**config.mk**
```make
export PLATFORM = ihp-sg13g2
export DESIGN_NAME = mem_lsu
export DESIGN_NICKNAME = d
export VERILOG_FILES = /design/src/rtl/lsu_pkg.sv /design/src/rtl/mem_lane_align.sv /design/src/rtl/mem_lsu.sv
export SDC_FILE = /design/constraint.sdc
export NUM_CORES = 1
export LEC_CHECK = 0
export ABC_AREA = 1
export BUFFER_PORTS_ARGS = -buffer_cell sg13g2_buf_2
export CAP_MARGIN = 30
export CORE_MARGIN = 20
export CORE_UTILIZATION = 50
export CTS_CLUSTER_DIAMETER = 30
export CTS_CLUSTER_SIZE = 8
export DETAILED_ROUTE_END_ITERATION = 8
export GPL_TIMING_DRIVEN = 0
export PLACE_DENSITY = 0.81
export SYNTH_ARGS = -nofsm -noshare
export SYNTH_HDL_FRONTEND = slang
export SYNTH_HIERARCHICAL = 1
export SYNTH_SLANG_ARGS = --single-unit
export TNS_END_PERCENT = 30
```
**constraint.sdc**
```tcl
create_clock -name clk -period 2.9 [get_ports clk]
set_clock_uncertainty 0.15 [all_clocks]
set_input_delay 0.58 -clock clk [delete_from_list [all_inputs] [get_ports clk]]
set_output_delay 0.58 -clock clk [all_outputs]
set_load 0.005 [all_outputs]
```
**src/rtl/lsu_pkg.sv**
```systemverilog
// Shared encodings for the load/store unit: access sizes, FSM states, lane masks.
package lsu_pkg;
  localparam logic [1:0] SZ_BYTE = 2'b00;
  localparam logic [1:0] SZ_HALF = 2'b01;
  localparam logic [1:0] SZ_WORD = 2'b10;

  typedef enum logic {IDLE = 1'b0, SECOND = 1'b1} lsu_state_e;

  // Size 11 is illegal and falls through to the word mask.
  function automatic logic [3:0] base_mask(input logic [1:0] size);
    case (size)
      SZ_BYTE: base_mask = 4'b0001;
      SZ_HALF: base_mask = 4'b0011;
      default: base_mask = 4'b1111;
    endcase
  endfunction
endpackage

```
**src/rtl/mem_lane_align.sv**
```systemverilog
// Lane alignment: shifts store data/mask into lanes, shifts and extends load data.
module mem_lane_align
  import lsu_pkg::*;
(
  input  logic [1:0]  off,
  input  logic [1:0]  size,
  input  logic        sext,
  input  logic        hi,
  input  logic [31:0] wdata,
  input  logic [31:0] rd_word,
  input  logic [31:0] lo,
  output logic [3:0]  wren,
  output logic [31:0] wd,
  output logic [31:0] rd,
  output logic [31:0] lo_next,
  output logic        straddle
);
  logic [7:0]  mask8;
  logic [5:0]  lsh, rsh;
  logic [31:0] joined;

  assign lsh      = {1'b0, off, 3'b000};
  assign rsh      = {3'd4 - {1'b0, off}, 3'b000};
  assign mask8    = {4'b0000, base_mask(size)} << off;
  assign straddle = |mask8[7:4];

  assign wren    = hi ? mask8[7:4] : mask8[3:0];
  assign wd      = hi ? (wdata >> rsh) : (wdata << lsh);
  assign lo_next = rd_word >> lsh;
  // Second half: upper bytes of the result come from the next word's low lanes.
  assign joined  = hi ? (lo | (rd_word << rsh)) : lo_next;

  always_comb begin
    case (size)
      SZ_BYTE: rd = {{24{sext & joined[7]}}, joined[7:0]};
      SZ_HALF: rd = {{16{sext & joined[15]}}, joined[15:0]};
      default: rd = joined;
    endcase
  end
endmodule

```
**src/rtl/mem_lsu.sv**
```systemverilog
// Load/store unit: byte/half/word accesses to a 4-lane memory, splitting word-straddling ones.
module mem_lsu
  import lsu_pkg::*;
#(
  parameter bit SPLIT_EN = 1'b1
) (
  input  logic        clk,
  input  logic        rst,
  input  logic        req,
  input  logic        we,
  input  logic [1:0]  size,
  input  logic        sext,
  input  logic [31:0] addr,
  input  logic [31:0] wdata,
  output logic [31:0] rdata,
  output logic        done,
  output logic        stall,
  output logic        misalign,
  output logic [31:0] mem_addr,
  output logic [31:0] mem_wdata,
  output logic [3:0]  mem_wren,
  input  logic [31:0] mem_rdata
);
  lsu_state_e  state, nxt;
  logic [31:0] lo, lo_next, base, al_wd, al_rd;
  logic [3:0]  al_wren;
  logic        strad;

  assign base = {addr[31:2], 2'b00};

  mem_lane_align u_align (
    .off      (addr[1:0]),
    .size     (size),
    .sext     (sext),
    .hi       (state == SECOND),
    .wdata    (wdata),
    .rd_word  (mem_rdata),
    .lo       (lo),
    .wren     (al_wren),
    .wd       (al_wd),
    .rd       (al_rd),
    .lo_next  (lo_next),
    .straddle (strad)
  );

  always_ff @(posedge clk) begin
    if (rst) begin
      state <= IDLE;
      lo    <= '0;
    end else begin
      state <= nxt;
      if (state == IDLE && nxt == SECOND) lo <= lo_next;
    end
  end

  always_comb begin
    nxt       = state;
    mem_addr  = '0;
    mem_wdata = '0;
    mem_wren  = '0;
    rdata     = '0;
    done      = 1'b0;
    stall     = 1'b0;
    misalign  = 1'b0;
    if (!rst) begin
      if (state == SECOND) begin
        // Finishes with whatever inputs are present, even if req dropped.
        mem_addr  = base + 32'd4;
        mem_wdata = al_wd;
        mem_wren  = we ? al_wren : 4'b0000;
        rdata     = al_rd;
        done      = 1'b1;
        nxt       = IDLE;
      end else if (req) begin
        if (strad && !SPLIT_EN) begin
          misalign = 1'b1;
          done     = 1'b1;
        end else begin
          mem_addr  = base;
          mem_wdata = al_wd;
          mem_wren  = we ? al_wren : 4'b0000;
          if (strad) begin
            stall = 1'b1;
            nxt   = SECOND;
          end else begin
            done  = 1'b1;
            rdata = al_rd;
          end
        end
      end
    end
  end
endmodule

```
After elaboration in Yosys (flattened, before gate mapping)

Cells that the tools add are included.

Flip-flop bits (word level): 33
Logic and storage cells: 45

Shift operators: 5
Muxes and demuxes: 28
Bitwise gates (word level): 4
Equality and inequality tests: 1
Reductions and logical operators: 3
Add/sub/neg operators: 2

Operators by type and width:

| cell                  | count |
|---|---|
| $mux 32               | 12 |
| $pmux 32 s2           | 1 |
| $add 32x3->32 const B | 1 |
| $or 32x32->32         | 1 |
| $shl 32x5->32         | 1 |
| $shl 32x6->32         | 1 |
| $shr 32x5->32         | 1 |
| $shr 32x6->32         | 1 |
| $mux 4                | 5 |
| $mux 1                | 9 |
| $pmux 4 s2            | 1 |
| $shl 4x2->8           | 1 |
| $reduce_or 4->1       | 1 |
| $sub 3x2->3 const A   | 1 |
| $and 1x1->1           | 2 |
| $eq 2x1->1 const B    | 1 |
| $logic_not 2->1       | 1 |
| $logic_and 1x1->1     | 1 |
| $not 1->1             | 1 |

Longest topological paths before layout

Gate-level depths: netlist (run 1).

Depth after elaboration: 10
Depth in mapped cells: 12

Hierarchy

Netlist (run 1), hierarchy kept.

By module, submodules not included:

| module         | cells an instance | area an instance (sq um) | instances |
|---|---|---|---|
| mem_lane_align | 586               | 5,444.6                  | 1 |
| mem_lsu        | 369               | 4,398.1                  | 1 |

Least setup slack after synthesis (run 1)

OpenSTA, ideal clock, no wires.

Path kind: input-to-output
From: input port addr[2]
To: output port mem_addr[31]
Path buffers: 0
Data arrival time: 1,772 ps
Data required time: 2,170 ps
Path slack: 398 ps
Stages: 11
Cell sequence: nand2_2 -> nor2b_2 -> nand3_1 -> nor3_2 -> nand3_1 -> nor3_2 -> nand3_1 -> nor3_2 -> nand2_1 -> nand2_1 -> nor2b_2

Word-level cells in the longest chain between the ends: 3

Ends and longest elaborated chain:

| element       | line          | text |
|---|---|---|
| from (decl)   | mem_lsu.sv:13 | `input logic [31:0] addr,` |
| $add 32x3->32 | mem_lsu.sv:68 | `mem_addr = base + 32'd4;` |
| $mux 32       | mem_lsu.sv:66 | `if (state == SECOND) begin` |
| $mux 32       | mem_lsu.sv:65 | `if (!rst) begin` |
| to (decl)     | mem_lsu.sv:19 | `output logic [31:0] mem_addr,` |

Every way passes these cells.

Worst setup path in the final report (run 1)

From: input port addr[0]
To: output port rdata[8]

Word-level cells in the longest chain between the ends: 10
Elaborated cells between the ends (all ways): 13

Ends and longest elaborated chain:

| element       | line                 | text |
|---|---|---|
| $sub 3x2->3   | mem_lane_align.sv:23 | `assign rsh = {3'd4 - {1'b0, off}, 3'b000};` |
| $shl 32x6->32 | mem_lane_align.sv:31 | `assign joined = hi ? (lo \| (rd_word << rsh)) : lo_next;` |
| $or 32x32->32 | mem_lane_align.sv:31 |  |
| $mux 32 *     | mem_lane_align.sv:31 |  |
| $and 1x1->1   | mem_lane_align.sv:35 | `SZ_BYTE: rd = {{24{sext & joined[7]}}, joined[7:0]};` |
| $pmux 32 s2 * | mem_lane_align.sv:34 | `case (size)` |
| via al_rd[8]  | mem_lsu.sv:25        | `logic [31:0] lo, lo_next, base, al_wd, al_rd;` |
| $mux 32       | mem_lsu.sv:82        | `if (strad) begin` |
| $mux 32       | mem_lsu.sv:74        | `end else if (req) begin` |
| $mux 32 *     | mem_lsu.sv:66        |  |
| $mux 32 *     | mem_lsu.sv:65        |  |
| to (decl)     | mem_lsu.sv:15        | `output logic [31:0] rdata,` |

The timed path passes the listed nets; every way through them passes the cells marked *.

==> results.sh, run 1 <==
export IMPL_grt_pass1_vias=7258
export IMPL_initial_core_util_pct=51.8
export IMPL_wl_per_cell_um=25.5
export IMPL_final_common_cell="buf_2"
export IMPL_clock_sinks=33
export IMPL_die_w_um=180
export IMPL_power_total_mw=1.65
export IMPL_overflow=0
export IMPL_drtPass1Iterations=4
export IMPL_hold_viol_final=0
export IMPL_drt_iter0_markers=628
export IMPL_place_gp_congestion=0.588
export IMPL_endpoint_kind="primary output"
export IMPL_netlist_area_um2=9840
export IMPL_ys_seq_elements=33
export IMPL_tap_cells=0
export IMPL_drc=0
export IMPL_avgSynthCellArea_um2=10.3
export IMPL_fmax_mhz=355
export IMPL_drv_fanout=0
export IMPL_final_area_um2=12800
export IMPL_required_ps=2170
export IMPL_path_max_fanout=8
export IMPL_rsz0062_at_grt="yes"
export IMPL_worst_pin_slew_ps=274
export IMPL_grt_max_degree=9
export IMPL_vias=7654
export IMPL_cts_root_buffer="buf_8"
export IMPL_n_antenna_cell=0
export IMPL_fin_crit_ps=2810
export IMPL_ios=206
export IMPL_ys_types=33
export IMPL_critPathLaunch="addr[0]"
export IMPL_clkTransAtPathRegs_ps=30
export IMPL_finalNetCount=1392
export IMPL_placed_area_um2=12400
export IMPL_grt_first_pass_wirelength_mm=49.8
export IMPL_io_buffer_count=198
export IMPL_setup_violations=0
export IMPL_hold_path_depth=2
export IMPL_htree_levels=3
export IMPL_hp_class="flip-flop to flip-flop"
export IMPL_slew_limit_headroom_pct=89.1
export IMPL_final_setup_tns_ps=0
export IMPL_drv_cap=0
export IMPL_rr_endpoint="lo[12]"
export IMPL_numCtsBuffers=9
export IMPL_routed_wl_mm=33.0
export IMPL_fp_dieH_um=180
export IMPL_pre_cts_ws_ps=-455
export IMPL_yosysWarnings=4
export IMPL_p_per_area_nw_per_um2=128
export IMPL_fin_crit_sh_pct=97.0
export IMPL_wl_metal4_mm=2.81
export IMPL_status="complete, no violations"
export IMPL_hpwl_mm=27.6
export IMPL_wl_metal3_mm=14.7
export IMPL_wl_metal2_mm=15.5
export IMPL_drive_above_1_share_pct=23.1
export IMPL_min_to="lo[27]"
export IMPL_holdCritStartpoint="lo[27]"
export IMPL_core_area_um2=19000
export IMPL_rrSetupSlack_ps=1320
export IMPL_final_cell_mix="buf_2 (214), nand2_1 (213), o21ai_1 (136)"
export IMPL_clk_latency_ps=170
export IMPL_ir_drop_v=0.00350
export IMPL_grtUsageTotal_pct=13.3
export IMPL_viasPerCell=5.91
export IMPL_final_max_slew_violation_count=0
export IMPL_cts_tree="built"
export IMPL_ys_seq_area_share_pct=16.4
export IMPL_start_kind="input pin"
export IMPL_r2r_start="state"
export IMPL_cts_max_path_buffers=2
export IMPL_leakage_nw=460
export IMPL_cp_arrival_ps=2080
export IMPL_holdWs_ps=179
export IMPL_grt_antenna_before_repair=0
export IMPL_syn_inst=955
export IMPL_worst_r2r_cell_count=8
export IMPL_cts_hold_buf=0
export IMPL_die_area_um2=32500
export IMPL_areaGrowthSynthToFinish_pct=30.5
export IMPL_setup_slack_ps=85.9
export IMPL_rows=36
export IMPL_ant_nets=0
export IMPL_crit_type="input pin to primary output"
==> flip-flops by register name (all words and copies together), names as in the netlist <==
register	flops
state	1
lo	32
==> worst max-delay path, cell delays in order <==
cell	delay [ps]
buf_16	50
buf_4	130
buf_16	100
buf_4	120
buf_8	90
buf_2	150
buf_2	130
buf_2	150
nand3_1	100
a21oi_1	100
o21ai_1	130
nand2_2	50
nor2b_1	100
buf_2	80
==> power breakdown <==
part	internal (mW)	switching, mW
Combinational	0.272	0.324
Sequential	0.654	0.0105
Clock	0.235	0.150
==> what timing repair did <==
item / 4_1_cts / 5_1_grt
endpoints found under the setup margin: 64 / 42
pin swaps: 2 / 6
endpoints found under the hold margin: 0 / 0
resized for setup: 9 / 11
setup buffers: 16 / 9
==> layer usage <==
layer | track usage [%] | up-vias | share of wire (%)
Metal4 | 1.03 | 10 | 8.5
Metal2 | 32.8 | 3481 | 47
Metal3 | 20.9 | 435 | 44
Metal5 | 0 | - | 0.16
Metal1 | - | 3728 | -
==> cell families (layout without fill, tap and decap cells) <==
group                  after synthesis  count (layout)  synth area share [%]
XOR/XNOR                             1               1                 0.147
flip-flops                          33              33                  16.4
multiplexers                        13              13                  2.40
other                                2              36                 0.147
buffers and inverters              181             486                  17.6
AO/OA/AOI/OAI                      235             235                  22.0
AND/OR/NAND/NOR                    490             490                  41.3
==> layout make-up <==
| cell class | count | area [µm²] |
|---|---|---|
| plain buffers | 65 | 1060 |
| clock buffers | 9 | 212 |
| clock inverters | 7 | 38.1 |
| fillers | 1100 | 6160 |
| inverters | 116 | 677 |
| multi-input cells | 739 | 6480 |
| flip-flops and latches | 33 | 1620 |
| tie cells | 36 | 261 |
| repair buffers | 289 | 2510 |
==> synth_stat cells, drive strengths merged <==
| library cell | count | area share (%) |
|---|---|---|
| inv | 116 | 6.9 |
| nor2b | 105 | 9.8 |
| a21oi | 87 | 8.1 |
| nor4 | 1 | 0.11 |
| and2 | 10 | 0.92 |
| xor2 | 1 | 0.15 |
| tiehi | 1 | 0.074 |
| tielo | 1 | 0.074 |
| mux2 | 13 | 2.4 |
| nand2b | 14 | 1.3 |
| o21ai | 136 | 13 |
| nand2 | 229 | 17 |
| buf | 65 | 11 |
| dfrbpq | 33 | 16 |
| nor3 | 36 | 3.5 |
| nand4 | 3 | 0.33 |
| nor2 | 50 | 3.9 |
| a21o | 1 | 0.13 |
| nand3 | 42 | 3.9 |
| a22oi | 11 | 1.2 |
==> per-stage QoR <==
step	util, %	cells
5_1_grt	67.6	1294
3_5_place_dp	65.1	1253
3_3_place_gp	62.5	1187
4_1_cts	67.1	1285
6_report	67.6	1294
2_1_floorplan	-	989
==> worst max path at each step <==
stage / to / slack (ps) / cells after the start
after detailed placement: rdata[10] / -450 / 14
after global placement: mem_addr[31] / 30 / 13
after floorplan: mem_addr[31] / 400 / 11
after CTS: rdata[26] / 10 / 13
final: rdata[8] / 90 / 14
after global routing: mem_addr[31] / -30 / 13
No activity file was read; power rests on OpenSTA's default activity.
==> inputs of run 2 (changes only) <==
- PLACE_DENSITY: 0.81 -> 0.84
- SYNTH_HIERARCHICAL: 1 -> unset
==> run 2 against run 1 <==
Against the previous run: cell count is 14% lower; area after synthesis is 16% lower; sequential power is 3.8% lower; clock power is 34% lower; core utilization is 1.1 points higher; clock-buffer cell count stayed put.
==> results.sh, run 2 <==
export IMPL_worst_pin_slew_ps=448
export IMPL_slew_limit_headroom_pct=82.1
export IMPL_finalNetCount=1208
export IMPL_netlist_area_um2=8310
export IMPL_drt_iter0_markers=517
export IMPL_final_cells=1110
export IMPL_critPathLaunch="addr[0]"
export IMPL_rsz0062_at_grt="no"
export IMPL_drv_fanout=0
export IMPL_cts_hold_buf=0
export IMPL_synth_area_mux_share_pct=4.37
export IMPL_synth_top_area_share_pct=19.4
export IMPL_avgSynthCellArea_um2=10.3
export IMPL_cts_root_buffer="buf_4"
export IMPL_core_area_um2=16000
export IMPL_cts_tree="built"
export IMPL_hp_class="flip-flop to flip-flop"
export IMPL_synth_xor_area_share_pct=0
export IMPL_io_buffer_count=200
export IMPL_rows=33
export IMPL_synthTopCellsByCount="nand2_1 (182), o21ai_1 (111), a21oi_1 (77), inv_1 (77), nor2_1 (65)"
export IMPL_htree_levels=3
export IMPL_fmax_mhz=353
export IMPL_grt_max_degree=9
export IMPL_initial_core_util_pct=51.8
export IMPL_reg_top3="lo x32, state x1"
export IMPL_ir_drop_v=0.00486
export IMPL_hpwl_mm=25.6
export IMPL_ys_dominant_reg_cell="dfrbpq_1"
export IMPL_drtPass1Iterations=5
export IMPL_grt_antenna_before_repair=0
export IMPL_hold_viol_final=0
export IMPL_grtUsageTotal_pct=14.2
export IMPL_setup_slack_ps=66.4
export IMPL_tap_cells=0
export IMPL_dp_cells=1092
export IMPL_pre_cts_ws_ps=-501
export IMPL_start_kind="input pin"
export IMPL_cts_max_path_buffers=2
export IMPL_power_total_mw=1.34
export IMPL_worst_r2r_cell_count=12
export IMPL_final_max_slew_violation_count=0
export IMPL_numCtsBuffers=9
export IMPL_overflow=0
export IMPL_fin_crit_sh_pct=97.7
export IMPL_areaGrowthSynthToFinish_pct=32.5
export IMPL_die_w_um=169
export IMPL_grt_first_pass_wirelength_mm=45.1
export IMPL_ios=206
export IMPL_ys_seq_area_share_pct=19.4
export IMPL_endpoint="mem_wdata[8]"
export IMPL_viasPerCell=6.19
export IMPL_r2r_start="state"
export IMPL_endpoint_kind="primary output"
export IMPL_grt_pass1_vias=6514
export IMPL_leakage_nw=357
export IMPL_clkTransAtPathRegs_ps=40
export IMPL_path_max_fanout=8
export IMPL_drc=0
export IMPL_synth_comb_area_leader="simple AND/OR/NAND/NOR gates"
export IMPL_fin_crit_ps=2830
export IMPL_cp_arrival_ps=2100
export IMPL_clock_sinks=33
export IMPL_ys_types=32
export IMPL_ant_nets=0
export IMPL_drive_above_1_share_pct=24.9
export IMPL_place_gp_congestion=0.625
export IMPL_final_common_cell="buf_2"
export IMPL_setup_violations=0
export IMPL_top_register="lo"
export IMPL_vias=6875
export IMPL_clk_latency_ps=240
export IMPL_yosysWarnings=1
export IMPL_yosysMostFrequentCell="nand2_1"
export IMPL_rr_endpoint="lo[19]"
export IMPL_ys_top_cells_by_area="dfrbpq_1 (19%), nand2_1 (16%), o21ai_1 (12%), a21oi_1 (8.4%), nor2_1 (5.7%)"
export IMPL_routed_wl_mm=30.6
export IMPL_largest_reg_flops=32
export IMPL_yosys_area_share_simple_pct=38.9
export IMPL_wl_per_cell_um=27.6
export IMPL_fp_dieH_um=169
export IMPL_required_ps=2170
export IMPL_final_setup_tns_ps=0
export IMPL_final_cell_mix="buf_2 (229), nand2_1 (182), o21ai_1 (111)"
export IMPL_synth_compound_area_share_pct=25.3
export IMPL_n_antenna_cell=0
export IMPL_crit_type="input pin to primary output"
export IMPL_drv_cap=0
export IMPL_ys_seq_elements=33
export IMPL_yosys_area_top_type="dfrbpq_1"
export IMPL_die_area_um2=28500
export IMPL_syn_inst=807
export IMPL_status="complete, no violations"
export IMPL_p_per_area_nw_per_um2=122
export IMPL_fin_util_pct=68.7
export IMPL_rrSetupSlack_ps=1010
run 2: changes by cell type after synthesis, moves of 15 or more:
cell / change
nor2b_1: -78
nand2_1: -31
inv_1: -29
o21ai_1: -25
a22oi_1: +22
nor2_1: +22
buf_2: +15
run 2: layout make-up:
type | instances | area [µm²]
inverters | 79 | 441
fillers | 962 | 5030
flip-flops and latches | 33 | 1620
tie cells | 36 | 261
clock inverters | 7 | 38.1
clock buffers | 9 | 131
repair buffers | 253 | 2260
multi-input cells | 637 | 5710
plain buffers | 56 | 557
run 2: worst max-delay path, stage by stage:
cell	delay [ps]
buf_2	60
buf_4	90
buf_4	120
buf_8	90
buf_4	110
buf_2	110
buf_4	130
buf_4	110
buf_4	120
buf_2	100
buf_4	130
o21ai_1	100
o21ai_1	130
buf_2	130
run 2: power breakdown:
part	switching, mW	internal (mW)
Clock	0.133	0.121
Sequential	0.00486	0.636
Combinational	0.269	0.180
Total	0.407	0.937
run 2: logic make-up after synthesis:
group / count (synthesis)
and+or+nand+nor: 393
AOI/OAI and AO/OA: 224
buffers and inverters: 135
DFF: 33
muxes: 20
other: 2
run 2: worst min-delay path by stage:
| stage | cells past startpoint | slack [ps] | endpoint | from |
|---|---|---|---|---|
| floorplan | 2 | 110 | lo[30] | lo[30] |
| global placement | 2 | 130 | lo[1] | lo[1] |
| detailed placement | 1 | 130 | lo[26] | lo[26] |
| CTS | 1 | 140 | lo[26] | lo[26] |
| global route | 1 | 150 | lo[25] | lo[25] |
| finish | 1 | 140 | lo[25] | lo[25] |
run 2: timing repair:
item                                    CTS  global route
gates cloned                              0             0
gates resized for setup                  15            12
setup buffers                             2             0
endpoints found under the setup margin   45            45
endpoints found under the hold margin     0             0
pin swaps                                 2             2
run 2: per-layer routing:
| metal | vias up | GRT usage, % | share of wire, % | routed length, µm |
|---|---|---|---|---|
| Metal5 | - | 0 | 0.55 | 168 |
| Metal1 | 3290 | - | - | - |
| Metal3 | 471 | 22.7 | 45 | 13900 |
| Metal4 | 27 | 0.900 | 11 | 3230 |
| Metal2 | 3087 | 34.7 | 44 | 13300 |
run 2: per-stage QoR:
stage                     hold WS, ps  cell area [µm²]
final                             140            11000
after global routing              148            11000
after CTS                         141            11000
after detailed placement          128            10700
after global placement            126            10400
after floorplan                   109             8560
==> inputs of run 3 (changes only) <==
- ABC_AREA: 1 -> 0
- PLACE_DENSITY: 0.84 -> 0.8
==> run 3 against run 2 <==
Against the previous run: sequential share of layout area rose by 0.37 points; non-clock buffer count rose by 3; critical path type unchanged; global-route usage fell by 0.48 points; synthesized cell count fell by 11%; cell area fell by 2.5%; critical endpoint is now rdata[1]; clock power fell by 4%.
==> results.sh, run 3 <==
export IMPL_pre_cts_ws_ps=-301
export IMPL_ys_dominant_reg_cell="dfrbpq_1"
export IMPL_final_setup_tns_ps=0
export IMPL_grt_max_degree=9
export IMPL_drv_cap=0
export IMPL_viasPerCell=6.26
export IMPL_final_cell_mix="buf_2 (230), nand2_1 (106), o21ai_1 (102)"
export IMPL_drtPass1Iterations=4
export IMPL_ant_nets=0
export IMPL_drc=0
export IMPL_yosysWarnings=1
export IMPL_finalNetCount=1118
export IMPL_ir_drop_v=0.00328
export IMPL_n_antenna_cell=0
export IMPL_rows=33
export IMPL_final_area_um2=10700
export IMPL_slew_limit_headroom_pct=83.6
export IMPL_initial_core_util_pct=51.2
export IMPL_postCtsSetupBuffers=0
export IMPL_yosys_area_top_type="dfrbpq_1"
export IMPL_cts_root_buffer="buf_4"
export IMPL_largest_reg_flops=32
export IMPL_core_area_um2=15900
export IMPL_wl_metal2_mm=13.8
export IMPL_setup_slack_ps=18.1
export IMPL_worst_pin_slew_ps=412
export IMPL_reg_top3="lo x32, state x1"
export IMPL_grtUsageTotal_pct=13.7
export IMPL_numCtsBuffers=9
export IMPL_die_area_um2=28100
export IMPL_hpwl_mm=24.6
export IMPL_hold_viol_final=0
export IMPL_routed_wl_mm=29.8
export IMPL_syn_inst=721
export IMPL_htree_levels=3
export IMPL_wl_metal3_mm=13.7
export IMPL_wl_per_cell_um=29.3
export IMPL_cts_tree="built"
export IMPL_placed_area_um2=10500
export IMPL_clk_latency_ps=220
export IMPL_fp_dieH_um=168
export IMPL_ys_seq_elements=33
export IMPL_place_gp_congestion=0.595
export IMPL_netlist_area_um2=8130
export IMPL_dp_cells=1004
export IMPL_final_cells=1020
export IMPL_io_buffer_count=198
export IMPL_p_per_area_nw_per_um2=123
export IMPL_leakage_nw=360
export IMPL_fin_crit_sh_pct=99.4
export IMPL_ys_types=36
export IMPL_crit_type="input pin to primary output"
export IMPL_die_w_um=168
export IMPL_avgSynthCellArea_um2=11.3
export IMPL_cp_arrival_ps=2150
export IMPL_tap_cells=0
export IMPL_drive_above_1_share_pct=25.2
export IMPL_wl_metal4_mm=2.23
export IMPL_vias=6382
export IMPL_required_ps=2170
export IMPL_overflow=0
export IMPL_clock_sinks=33
export IMPL_synthTopCellsByCount="nand2_1 (107), o21ai_1 (102), nor2_1 (69)"
export IMPL_fin_crit_ps=2880
export IMPL_start_kind="input pin"
export IMPL_holdWs_ps=123
export IMPL_grt_pass1_vias=6165
export IMPL_path_max_fanout=8
export IMPL_status="complete, no violations"
export IMPL_yosysMostFrequentCell="nand2_1"
export IMPL_endpoint_kind="primary output"
export IMPL_final_max_slew_violation_count=0
export IMPL_rsz0062_at_grt="no"
export IMPL_synth_top_area_share_pct=19.9
export IMPL_hp_class="flip-flop to flip-flop"
export IMPL_ys_seq_area_share_pct=19.9
export IMPL_grt_antenna_before_repair=0
export IMPL_areaGrowthSynthToFinish_pct=32.2
export IMPL_drv_fanout=0
export IMPL_clkTransAtPathRegs_ps=40
export IMPL_fmax_mhz=347
export IMPL_grt_first_pass_wirelength_mm=43.5
export IMPL_ys_top_cells_by_area="dfrbpq_1 (20%), o21ai_1 (11%), mux2_1 (11%), nand2_1 (9.6%), a21oi_1 (6.7%)"
export IMPL_top_register="lo"
export IMPL_drt_iter0_markers=374
export IMPL_ios=206
export IMPL_setup_violations=0
export IMPL_final_common_cell="buf_2"
export IMPL_cts_hold_buf=0
export IMPL_cts_max_path_buffers=2
[run 3: changes by cell type in the layout (fill, tap and decap cells not counted), sizes merged, moves of 21 or more]
cell | previous run | this run
nand3 | 49 | 28
nand2 | 186 | 109
inv | 86 | 37
nor2b | 26 | 4
mux2 | 20 | 49
and2 | 1 | 28
[run 3: worst max-delay path: stages]
cell and delay, ps:
buf_2 60, buf_2 90, buf_2 140, buf_1 130, buf_1 240, buf_1 170
buf_1 250, a21oi_1 180, nand3b_1 90, a21oi_1 110, buf_2 100
[run 3: path summary, 6_finish.rpt]
path / from / endpoint / slack [ps] / cells past startpoint
worst max-delay path: addr[0] / rdata[1] / 20 / 11
worst min-delay path: lo[26] / lo[26] / 120 / 1
worst max register to register: state / lo[8] / 1010 / 10
worst min register to register: lo[26] / lo[26] / 120 / 1
[run 3: what timing repair did]
item	4_1_cts	5_1_grt
gates cloned	0	0
gates resized for setup	6	8
hold endpoints to repair	0	0
endpoints found under the setup margin	22	51
[run 3: kinds of logic after synthesis]
logic type,synth area share (%)
AOI/OAI and AO/OA,26.6
xor gates and xnor gates,0.893
buffers and inverters,8.39
DFF,19.9
muxes,11.4
other,0.179
and+or+nand+nor,32.6
[run 3: metrics by stage]
stage	power, mW	util (%)
6_report	1.32	67.7
3_3_place_gp	1.04	64.1
3_5_place_dp	1.07	66.4
5_1_grt	1.37	67.7
2_1_floorplan	0.870	-
4_1_cts	1.31	67.6
[run 3: per-layer routing]
layer	up-vias	part of all wire (%)	GRT usage [%]
Metal2	2901	46	33.2
Metal5	-	0.21	0
Metal3	376	46	22.2
Metal4	7	7.5	0.795
Metal1	3098	-	-
[run 3: cell type report]
type | instances | area, µm²
tie cells | 36 | 261
fillers | 932 | 5120
flip-flops and latches | 33 | 1620
plain buffers | 63 | 515
clock buffers | 9 | 131
clock inverters | 7 | 38.1
inverters | 30 | 169
multi-input cells | 593 | 5830
repair buffers | 249 | 2190
[run 3: power by group]
part           internal (mW)  total [mW]  switching [mW]
clock                  0.121       0.245           0.123
sequential             0.634       0.640         0.00546
combinational          0.182       0.435           0.253
